==> config.mk <==
export PLATFORM = ihp-sg13g2
export DESIGN_NAME = step_decoder
export DESIGN_NICKNAME = d
export VERILOG_FILES = /design/src/rtl/step_decoder.sv
export SDC_FILE = /design/constraint.sdc
export NUM_CORES = 1
export LEC_CHECK = 0
export BUFFER_PORTS_ARGS = -buffer_cell sg13g2_buf_2
export CAP_MARGIN = 5
export CORE_UTILIZATION = 65
export CTS_CLUSTER_DIAMETER = 40
export DETAILED_ROUTE_END_ITERATION = 7
export PLACE_DENSITY_LB_ADDON = 0.1
export SLEW_MARGIN = 15
export SYNTH_ARGS = -nofsm -noshare
export SYNTH_HDL_FRONTEND = slang
export SYNTH_SLANG_ARGS = --single-unit
==> constraint.sdc <==
create_clock -name clk -period 12.73 [get_ports clk]
set_input_delay 1.273 -clock clk [delete_from_list [all_inputs] [get_ports clk]]
set_output_delay 1.273 -clock clk [all_outputs]
set_load 0.01 [all_outputs]
==> src/rtl/step_decoder.sv <==
// step_decoder: synchronizes step/dir pins, tracks a signed position and
// estimates velocity as 2^FRAC_BITS / step period with a serial divider.
module step_decoder #(
  parameter int          FRAC_BITS = 24,
  parameter logic [31:0] TIMEOUT   = 32'd16777215
) (
  input  logic               clk,
  input  logic               reset,
  input  logic               step_in,
  input  logic               dir_in,
  input  logic               pos_load,
  input  logic signed [31:0] pos_load_value,
  output logic signed [31:0] position,
  output logic signed [31:0] velocity,
  output logic               vel_valid,
  output logic               step_evt,
  output logic               stalled,
  output logic               busy
);
  typedef enum logic [1:0] {IDLE, DIV, DONE} state_t;
  state_t state, state_n;
  logic s1, s2, s3, d1, d2, have_prev, last_dir, neg, done;
  logic evt, in_time, start, rev, tmo, ge;
  logic [31:0] cnt, q, r, dvs;
  logic [32:0] r_sh;
  logic [4:0] it;
  logic signed [31:0] delta;
  always_comb begin
    evt = s2 & ~s3;
    in_time = have_prev && cnt < TIMEOUT;
    start = evt && in_time && d2 == last_dir;
    rev = evt && in_time && d2 != last_dir;
    tmo = have_prev && !evt && cnt == TIMEOUT - 32'd1;
    delta = evt ? (d2 ? 32'sd1 : -32'sd1) : 32'sd0;
    r_sh = {r, q[31]};
    ge = r_sh >= {1'b0, dvs};
  end
  always_ff @(posedge clk or posedge reset)
    if (reset) state <= IDLE;
    else state <= state_n;
  // A new event always wins: valid periods restart the divider, invalid ones abort it.
  always_comb
    state_n = tmo ? IDLE :
              evt ? (start ? DIV : IDLE) :
              state == DONE ? IDLE :
              (state == DIV && it == 5'd31) ? DONE : state;
  always_comb begin
    busy = state == DIV;
    done = state == DONE;
  end
  always_ff @(posedge clk or posedge reset)
    if (reset) begin
      {s1, s2, s3, d1, d2} <= '0;
      position <= '0;
      velocity <= '0;
      vel_valid <= 1'b0;
      step_evt <= 1'b0;
      stalled <= 1'b1;
      cnt <= '0;
      have_prev <= 1'b0;
      last_dir <= 1'b0;
      neg <= 1'b0;
      q <= '0;
      r <= '0;
      dvs <= '0;
      it <= '0;
    end else begin
      s1 <= step_in;
      s2 <= s1;
      s3 <= s2;
      d1 <= dir_in;
      d2 <= d1;
      step_evt <= evt;
      position <= (pos_load ? pos_load_value : position) + delta;
      cnt <= evt ? 32'd1 : cnt < TIMEOUT ? cnt + 32'd1 : cnt;
      vel_valid <= 1'b0;
      if (evt) begin
        have_prev <= 1'b1;
        last_dir <= d2;
      end
      if (start) begin
        r <= '0;
        q <= 32'd1 << FRAC_BITS;
        dvs <= cnt;
        it <= '0;
        neg <= ~d2;
      end else if (busy) begin
        r <= ge ? r_sh[31:0] - dvs : r_sh[31:0];
        q <= {q[30:0], ge};
        it <= it + 5'd1;
      end
      if (tmo || rev) begin
        velocity <= '0;
        vel_valid <= 1'b1;
        stalled <= 1'b1;
      end else if (done) begin
        velocity <= neg ? -q : q;
        vel_valid <= 1'b1;
        stalled <= 1'b0;
      end
    end
endmodule

# Yosys cells after proc, flatten, opt, wreduce, memory -nomap -nowiden
# Index checks and enable logic that the tools add are counted.
[op_classes]
add_sub_neg = 5
n_lt_le_gt_ge = 2
eq_ne = 6
n_mux = 24
bitwise = 3
n_reduce_logical = 13
[op_table]
columns = ["cell", "n"]
rows = [
  ["32-bit 2-to-1 mux", 13],
  ["33-bit by 32-bit greater-or-equal comparator with 1-bit output", 1],
  ["32-bit by 1-bit adder with 32-bit output, second input constant", 1],
  ["32-bit adder", 1],
  ["32-bit by 24-bit equality test with 1-bit output, second input constant", 1],
  ["32-bit by 24-bit less-than comparator with 1-bit output, second input constant", 1],
  ["32-bit negation", 1],
  ["32-bit subtractor", 1],
  ["5-bit 2-to-1 mux", 2],
  ["2-bit 2-to-1 mux", 4],
  ["1-bit logical AND", 7],
  ["2-bit nonzero test", 3],
  ["5-bit by 1-bit adder with 5-bit output, second input constant", 1],
  ["5-bit equality test, second input constant", 1],
  ["1-bit 2-to-1 mux", 5],
  ["4-bit nonzero test", 1],
  ["2-bit by 1-bit equality test with 1-bit output, second input constant", 1],
  ["2-bit equality test, second input constant", 1],
  ["1-bit NOT", 2],
  ["1-bit AND", 1],
  ["1-bit equality test", 1],
  ["1-bit logical NOT", 1],
  ["1-bit logical OR", 1],
  ["1-bit inequality test", 1],
]
[word_totals]
register_bits = 210
output_inout_bits = 68

# Longest topological paths before layout
# Gate-level depths: netlist of the first run.
[logic_depth]
ltp_word = 7
ltp_mapped = 17

# Worst setup path after synthesis of the first run
# Ideal clock, no wire load.
[synth_timing]
path_kind = "input to register"
startpoint = "in pos_load"
endpoint = "reg position[30]"
setup_time_ps = 123
arrival_ps = 2927
required_ps = 12607
slack_ps = 9680
cell_stages = 14
path_buffers = 3
path_cell_list = "buf_2 > buf_4 > mux2_1 > or4_1 > nor2_1 > o21ai_1 > nand2b_1 > o21ai_1 > a221oi_1 > a221oi_1 > buf_1 > nand3_1 > mux2_1 > xnor2_1"
[synth_between]
elab_chain_len = 2
[synth_rtl]
columns = ["item", "line", "source"]
rows = [
  ["from (decl)", "11", "input logic pos_load,"],
  ["32-bit 2-to-1 mux", "74", "position <= (pos_load ? pos_load_value : position) + delta;"],
  ["32-bit adder", "74", ""],
  ["to (signal assigned)", "74", ""],
  ["to (decl)", "13", "output logic signed [31:0] position,"],
]
# Every way passes these cells.
# A chain may end at the register's enable or synchronous reset.

# Final worst setup path of the first run
# Same ends and word-level chain as after synthesis.

==> metrics.md, run 1 <==
| Metric | Value |
|---|---|
| H-tree depth | 3 |
| Hold_sp | s1 |
| DRT Pass-1 Iters | 4 |
| Hold Path Depth | 0 |
| Fin crit share | 26.5% |
| Synthesized area per cell | 15.7 sq um |
| Power Dens Cells | just over 90 nW/um^2 |
| Share of the synthesized area in the top cell type | between 40 and 50% |
| Non-Filler Instances | about 1600 |
| Crit Reg-Reg Endpoint | r[10] |
| Largest cells by area after synthesis | dfrbpq_1 (46%), xnor2_1 (7.1%), nand2_1 (5.5%) |
| CP arrival | 3.54 ns |
| Post-Synthesis Cells | between 1000 and 1500 |
| WP buf/inv | 3 |
| Post-CTS Setup Repair Bufs | 0 |
| Post-CTS sizing | 0 |
| Crit. End Element | flop |
| DRT Wirelength | 38.5 mm |
| Most frequent cells in the layout | dfrbpq_1 (210), nand2_1 (168), nor2_1 (124) |
| Metal2 wire length | 21.0 mm |
| Post-Place Setup Slack | a little over 9 ns |
| Die Y | 220 um |
| Core area | ~34000 sq um |
| Finish-stage setup viols | 0 |
| Clock Pin Slew Worst Setup and Hold Paths | 0.02 ns |
| Max Cap Viol | 0 |
| Unrepaired setup endpoints after global routing | no |
| Largest net degree at the start of global routing | 9 |
| Vias in the first global route | ~10000 |
| Total power | 0.00239 W |
| TNS Setup | 0 ns |
| Worst Hold End | s2 |
| Clk Latency, worst-skew pair | 0.30 ns |
| Post-CTS Hold Buffers | 0 |
| Slowest-stage cell, CP | a221oi_1 |
| Die area | 48500 sq um |
| Origin of the critical flop-to-flop path | q[31] |
| Setup crit start kind | primary input |
| Synthesized flop and latch total | 210 |
| DRC | 0 |
| GRT Total Usage | 10.5% |
| Hpwl dp | 28.6 mm |
| Max Freq | 0.296 GHz |
| Final Max Tran Viols | 0 |
| Die Wd | roughly 220 um |
| Antenna Nets Post-Route | 0 |
| Tmin final | between 3 and 4 ns |
| CP max FO | 8 |
| Area growth, synth to finish | 14.7% |
| Num CTS Buffers | 48 |
| Max-fanout violation count | 0 |
| Tap cells | 0 |
| Slack of the worst reg-to-reg path | 9.47 ns |
| IO Port Bufs | 104 |
| Ys Warns | 1 |
| Clk sinks | 210 |
| Vias | 9972 |
| Ant diodes | 0 |
| Hold WS | 0.192 ns |
| Remaining Overflow, GRT | 0 |
| Hold WC Path Type | flop to flop |
| R2R depth | 15 |
| Critical path's top delay family | compound AO/OA/AOI/OAI gates |
| CTS tree | done |
| Req. time, crit path | 12.90 ns |
| Metal4 WL post-DR | 1.12 mm |
| Setup Crit Path Kind | primary input to flop |
| Metal3 wire length | between 15 and 20 mm |
| Final hold vios | 0 |
| Cell Area, Synth | 22300 sq um |
| Max IR drop VDD | 1.29 mV |
| Clock Tree Root | buf_8 |
| Worst slew pin tran | 0.459 ns |
| Share of cells above drive strength 1 | 13.3% |
| Status | finished clean |
| Sequential fraction of the synthesis area | a little under half |
| Initial cell density of the core | 66.6% |
| Pleak | ~690 nW |
| DR iter-0 viols | between 400 and 500 |
| I/O Pins | roughly 110 |
| Longest Clk Path Bufs | 3 |
| Slew HR | roughly four fifths |
| Clk_skew | approximately 0.0092 ns |
| Crit-path cells | buf_2 -> buf_1 -> buf_1 -> and4_1 -> a22oi_1 -> and2_1 -> o21ai_1 -> and2_1 -> nand3_1 -> a221oi_1 -> a221oi_1 -> nand3_1 -> mux2_1 -> xnor2_1 |
| DR WL/cell | 24.0 um |
| Row cnt | 48 |
| Vias per Instance | between 6 and 7 |
| Syn nets | 1457 |
| Crit path depth | 14 |
| Worst Slack Setup Final | 9.35 ns |
| Initial antenna violation count | 0 |
| CP peak stage delay | 0.30 ns |
| Post-synth cell types | 35 |
| Nets | 1618 |
| Leading area contributor after synthesis | dfrbpq_1 |
| RePlAce Congestion | 0.557 |
| Commonest non-fill, non-tap cell in the layout | dfrbpq_1 |
| Placed Cells | 1531 |
| First-pass GRT wire length | 62.7 mm |
through the flow:
stage | area (sq um) | utilization [%]
finish | 25600 | 76.4
global route | 25600 | 76.4
CTS | 25600 | 76.4
detailed placement | 23100 | 69.0
global placement | 23100 | 69.0
floorplan | 22300 | -
layer usage:
| layer | part of all wire, % | vias to the layer above | GRT usage (%) |
|---|---|---|---|
| Metal1 | - | 5247 | - |
| Metal2 | 55 | 4522 | 26.7 |
| Metal3 | 43 | 203 | 16.4 |
| Metal4 | 2.9 | 0 | 0.218 |
| Metal5 | 0 | - | 0 |
cell families after synthesis:
logic type                Yosys count  synth area share, %
AOI/OAI and AO/OA                 273                 12.0
xor gates and xnor gates          152                 9.88
buffers and inverters             150                 5.40
DFF                               210                 46.1
muxes                              49                 3.98
and+or+nand+nor                   586                 22.7
Yosys cell counts, drive strengths merged:
master and n:
a21o 18, a21oi 120, a221oi 11, a22oi 12, and2 40, and3 10
and4 7, buf 103, dfrbpq 210, inv 47, mux2 49, nand2 168
nand2b 48, nand3 33, nand3b 5, nand4 17, nor2 148, nor2b 41
nor3 31, nor4 15, o21ai 112, or2 14, or3 6, or4 3
xnor2 109, xor2 43
registers in the layout, indices dropped and copies added, names as in the netlist:
name       cells
cnt           32
d1             1
d2             1
dvs           32
have_prev      1
it             5
last_dir       1
neg            1
position      32
q             32
r             32
s1             1
s2             1
s3             1
stalled        1
state          2
step_evt       1
vel_valid      1
velocity      32
report_power, final:
part	internal (W)	switching (W)	total [W]
combinational	0.000206	0.000236	0.000443
sequential	0.00103	0.0000837	0.00111
clock	0.000597	0.000241	0.000839
cell type report:
class / instances / area, sq um
multi-input combinational: 1060 / 10800
clock inverter: 15 / 107
fill: 1389 / 7930
timing repair buffer: 214 / 1740
clock buffer: 61 / 2380
sequential: 210 / 10300
inverter: 47 / 256
worst register-to-register path: stages, from the launching register on:
cell      delay [ns]
dfrbpq_1        0.22
nor2b_2         0.12
o21ai_1         0.20
a221oi_1        0.32
nand3_1         0.21
a21o_1          0.23
a21oi_2         0.13
a221oi_1        0.14
o21ai_1         0.17
and3_1          0.30
buf_1           0.23
buf_1           0.23
buf_1           0.30
nor2_2          0.09
xnor2_1         0.11
a21oi_1         0.10
worst max-delay path by stage:
stage                    to  slack (ns)      from
4_1_cts        position[30]        9.41  pos_load
6_report       position[30]        9.35  pos_load
3_3_place_gp   position[30]        9.22  pos_load
2_1_floorplan        cnt[0]        7.69     reset
5_1_grt               r[10]        9.13     q[31]
3_5_place_dp   position[30]        9.11  pos_load
No activity file was read; power rests on OpenSTA's default activity.
==> run 2, diff against run 1 <==
Settings changed: ABC_AREA from default to 1, CORE_UTILIZATION 65 to 54.
Clock period 12.73 ns to 2.8 ns, I/O delays scaled along.
==> run 2 against run 1 <==
  * The flow now finishes with violations (setup timing)
  * Core utilization fell by 8.0 points
  * Total power increased to 5.4 times the previous value
  * Hold slack worse by 0.14 ns
  * Flip-flop and latch count unchanged
  * Clock power grew to 5.2 times the previous value
  * Largest cell class is now sequential cells
==> metrics.md, run 2 <==
| Metric | Value |
|---|---|
| Sequential fraction of the synthesis area | 48.4% (was 46.1%) |
| Clock Pin Slew Worst Setup and Hold Paths | 0.02 ns (about the same) |
| Core area | 38900 sq um (was 33500 sq um) |
| Post-Synthesis Cells | 1462 (was 1420) |
| Req. time, crit path | 2.98 ns (was 12.90 ns) |
| First-pass GRT wire length | 59.7 mm (was 62.7 mm) |
| Tmin final | 2.87 ns |
| Slowest-stage cell, CP | dfrbpq_1 (was a221oi_1) |
| CP peak stage delay | 0.18 ns (was 0.30 ns) |
| Largest cells by area after synthesis | dfrbpq_1 (48%), nand2_1 (8.2%), o21ai_1 (7.7%) (was dfrbpq_1 (46%), xnor2_1 (7.1%), nand2_1 (5.5%)) |
| Die Wd | 233 um (was 220 um) |
| Leading area contributor after synthesis | dfrbpq_1 (unchanged) |
| Non-Filler Instances | 1810 (was 1607) |
| RePlAce Congestion | 0.548 (was 0.557) |
| Initial antenna violation count | 0 (unchanged) |
| Max IR drop VDD | 7.59 mV (was 1.29 mV) |
| Clock Tree Root | buf_8 (unchanged) |
| Post-CTS Hold Buffers | 0 (unchanged) |
| Worst slew pin tran | 0.348 ns (was 0.459 ns) |
| Area growth, synth to finish | 25.1% (was 14.7%) |
| Grt peak-use layer | Metal2 (unchanged) |
| Die Y | 233 um (was 220 um) |
| Power Dens Cells | 483 nW/um^2 (was 93.5 nW/um^2) |
| Die area | 54500 sq um (was 48500 sq um) |
| Finish-stage setup viols | 27 (was 0) |
| Max Cap Viol | 0 (unchanged) |
| Storage cell area | 10300 sq um (about the same) |
| # fillers | 1875 (was 1389) |
| Final hold vios | 0 (unchanged) |
| Remaining Overflow, GRT | 0 (unchanged) |
| Largest net degree at the start of global routing | 9 (unchanged) |
| H-tree depth | 3 (unchanged) |
| Ant diodes | 0 (unchanged) |
| Metal3 usage | 14.5% (was 16.4%) |
| CP max FO | 8 (unchanged) |
| Commonest non-fill, non-tap cell in the layout | nand2_1 (was dfrbpq_1) |
| Synthesized flop and latch total | 210 (unchanged) |
| Antenna Nets Post-Route | 0 (unchanged) |
| DRT Pass-1 Iters | 6 (was 4) |
| DR iter-0 viols | 408 (was 453) |
| Hold WC Path Type | primary input to flop (was flop to flop) |
| Row cnt | 52 (was 48) |
| WP buf/inv | 4 (was 3) |
| GRT Total Usage | 8.87% (was 10.5%) |
| Longest Clk Path Bufs | 3 (unchanged) |
| Cell with the most instances after synthesis | nand2_1 (was dfrbpq_1) |
| Top FF cell, synth | dfrbpq_1 (unchanged) |
| Share of cells above drive strength 1 | 17.6% (was 13.3%) |
| Initial cell density of the core | 54.7% (was 66.6%) |
| Hpwl dp | 27.4 mm (was 28.6 mm) |
| Multi-input gate area | 9650 sq um (was 10800 sq um) |
| Ys Warns | 1 (unchanged) |
| IO Port Bufs | 104 (unchanged) |
| Clk_skew | 0.0119 ns (was 0.00920 ns) |
| I/O Pins | 105 (unchanged) |
| Unrepaired setup endpoints after global routing | yes (was no) |
| Post-Place Setup Slack | -0.0454 ns (was 9.11 ns) |
| Nets | 1812 (was 1618) |
| Status | complete, but fails checks (was finished clean) |
| Synthesized area per cell | 14.5 sq um (was 15.7 sq um) |
| Fin crit share | 102% |
| Syn nets | 1499 (was 1457) |
| Clk sinks | 210 (unchanged) |
| Failing checks | setup timing |
| Critical path's top delay family | simple AND/OR/NAND/NOR gates (was compound AO/OA/AOI/OAI gates) |
| Share of the synthesized area in the top cell type | 48.4% (was 46.1%) |
| DRT Wirelength | 36.9 mm (was 38.5 mm) |
| Crit-path most repeated cell | nand2_2 |
| Max Freq | 0.349 GHz |
| Clk Latency, worst-skew pair | 0.31 ns (was 0.30 ns) |
| Cell Area, Synth | 21300 sq um (was 22300 sq um) |
| Placed Cells | 1641 (was 1531) |
| Pleak | 967 nW (was 687 nW) |
| Most frequent cells in the layout | nand2_1 (227), dfrbpq_1 (209), buf_1 (194) (was dfrbpq_1 (210), nand2_1 (168), nor2_1 (124)) |
| DRC | 0 (unchanged) |
| Vias | 10022 (was 9972) |
| Final Max Tran Viols | 0 (unchanged) |
| Vias per Instance | 5.54 (was 6.21) |
| CP arrival | 3.05 ns (was 3.54 ns) |
| Metal4 Resource Use GR | 0.233% (was 0.218%) |
| DR WL/cell | 20.4 um (was 24.0 um) |
| Post-synth cell types | 31 (was 35) |
| Max-fanout violation count | 0 (unchanged) |
| Slew HR | 86.1% (was 81.7%) |
| Vias in the first global route | 10030 (was 10031) |
| Setup crit start kind | flop (was primary input) |
| Num CTS Buffers | 50 (was 48) |
| CTS tree | done (unchanged) |
| Crit. End Element | flop (unchanged) |
| GR Util Metal2 | 21.4% (was 26.7%) |
| Commonest cells post-synth | nand2_1 (241), dfrbpq_1 (210), o21ai_1 (180) (was dfrbpq_1 (210), nand2_1 (168), nor2_1 (124)) |
| Worst Slack Setup Final | -0.0653 ns (was 9.35 ns) |
| Setup Crit Path Kind | flop to flop (was primary input to flop) |
| TNS Setup | -1.07 ns (was 0 ns) |
| Tap cells | 0 (unchanged) |
## run 2: where the power goes
| part | switching, W | total [W] | internal (W) |
|---|---|---|---|
| Clock | 0.00118 | 0.00440 | 0.00322 |
| Combinational | 0.00182 | 0.00338 | 0.00156 |
| Sequential | 0.000269 | 0.00505 | 0.00478 |
## run 2: per-stage QoR
stage	power, W	hold WS, ns	area (sq um)	utilization, %
2_1_floorplan	0.00714	0.184	21300	-
3_3_place_gp	0.00772	0.184	22600	58.2
3_5_place_dp	0.00777	0.184	22600	58.2
4_1_cts	0.0124	0.0302	25900	66.7
5_1_grt	0.0134	0.0126	26600	68.4
6_report	0.0128	0.0542	26600	68.4
## run 2: repair_timing
| action | CTS | global route |
|---|---|---|
| pin swaps | 1 | 33 |
| gates resized for setup | 5 | 58 |
| setup buffers | 41 | 49 |
| endpoints found under the setup margin | 14 | 48 |
## run 2: final cells by class
cell class	instances	share of cell area (%)
timing repair buffer	319	10.6
inverter	156	3.28
clock inverter	17	0.430
sequential	210	38.7
multi-input combinational	1038	36.3
clock buffer	70	10.6
## run 2: worst reg2reg max path, delay by kind of cell, from the launching register on
kind	cells	stage delay (ns)
AO/OA/AOI/OAI	3	0.22
flip-flops	1	0.18
buffers and inverters	4	0.34
AND/OR/NAND/NOR	34	2.00
## run 2: path summary, 6_finish.rpt
path,from,end,slack (ns),cells past startpoint
setup / recovery,dvs[0],r[22],-0.07,41
hold / removal,step_in,s1,0.05,1
setup reg to reg,dvs[0],r[22],-0.07,41
hold reg to reg,d1,d2,0.19,0
max in group asynchronous,reset,cnt[15],1.73,6
min in group asynchronous,reset,position[19],0.23,2
## run 2: layer usage
layer	vias up	routed length, um
Metal4	0	1150
Metal2	4318	19300
Metal5	-	0
Metal3	190	16400
Metal1	5514	-
## run 2: cell families after synthesis
| kind of cell | share of synthesized area (%) |
|---|---|
| mux | 0.342 |
| buf+inv | 6.98 |
| xor+xnor | 6.76 |
| simple gates | 25.1 |
| compound gates | 12.4 |
| flops | 48.4 |
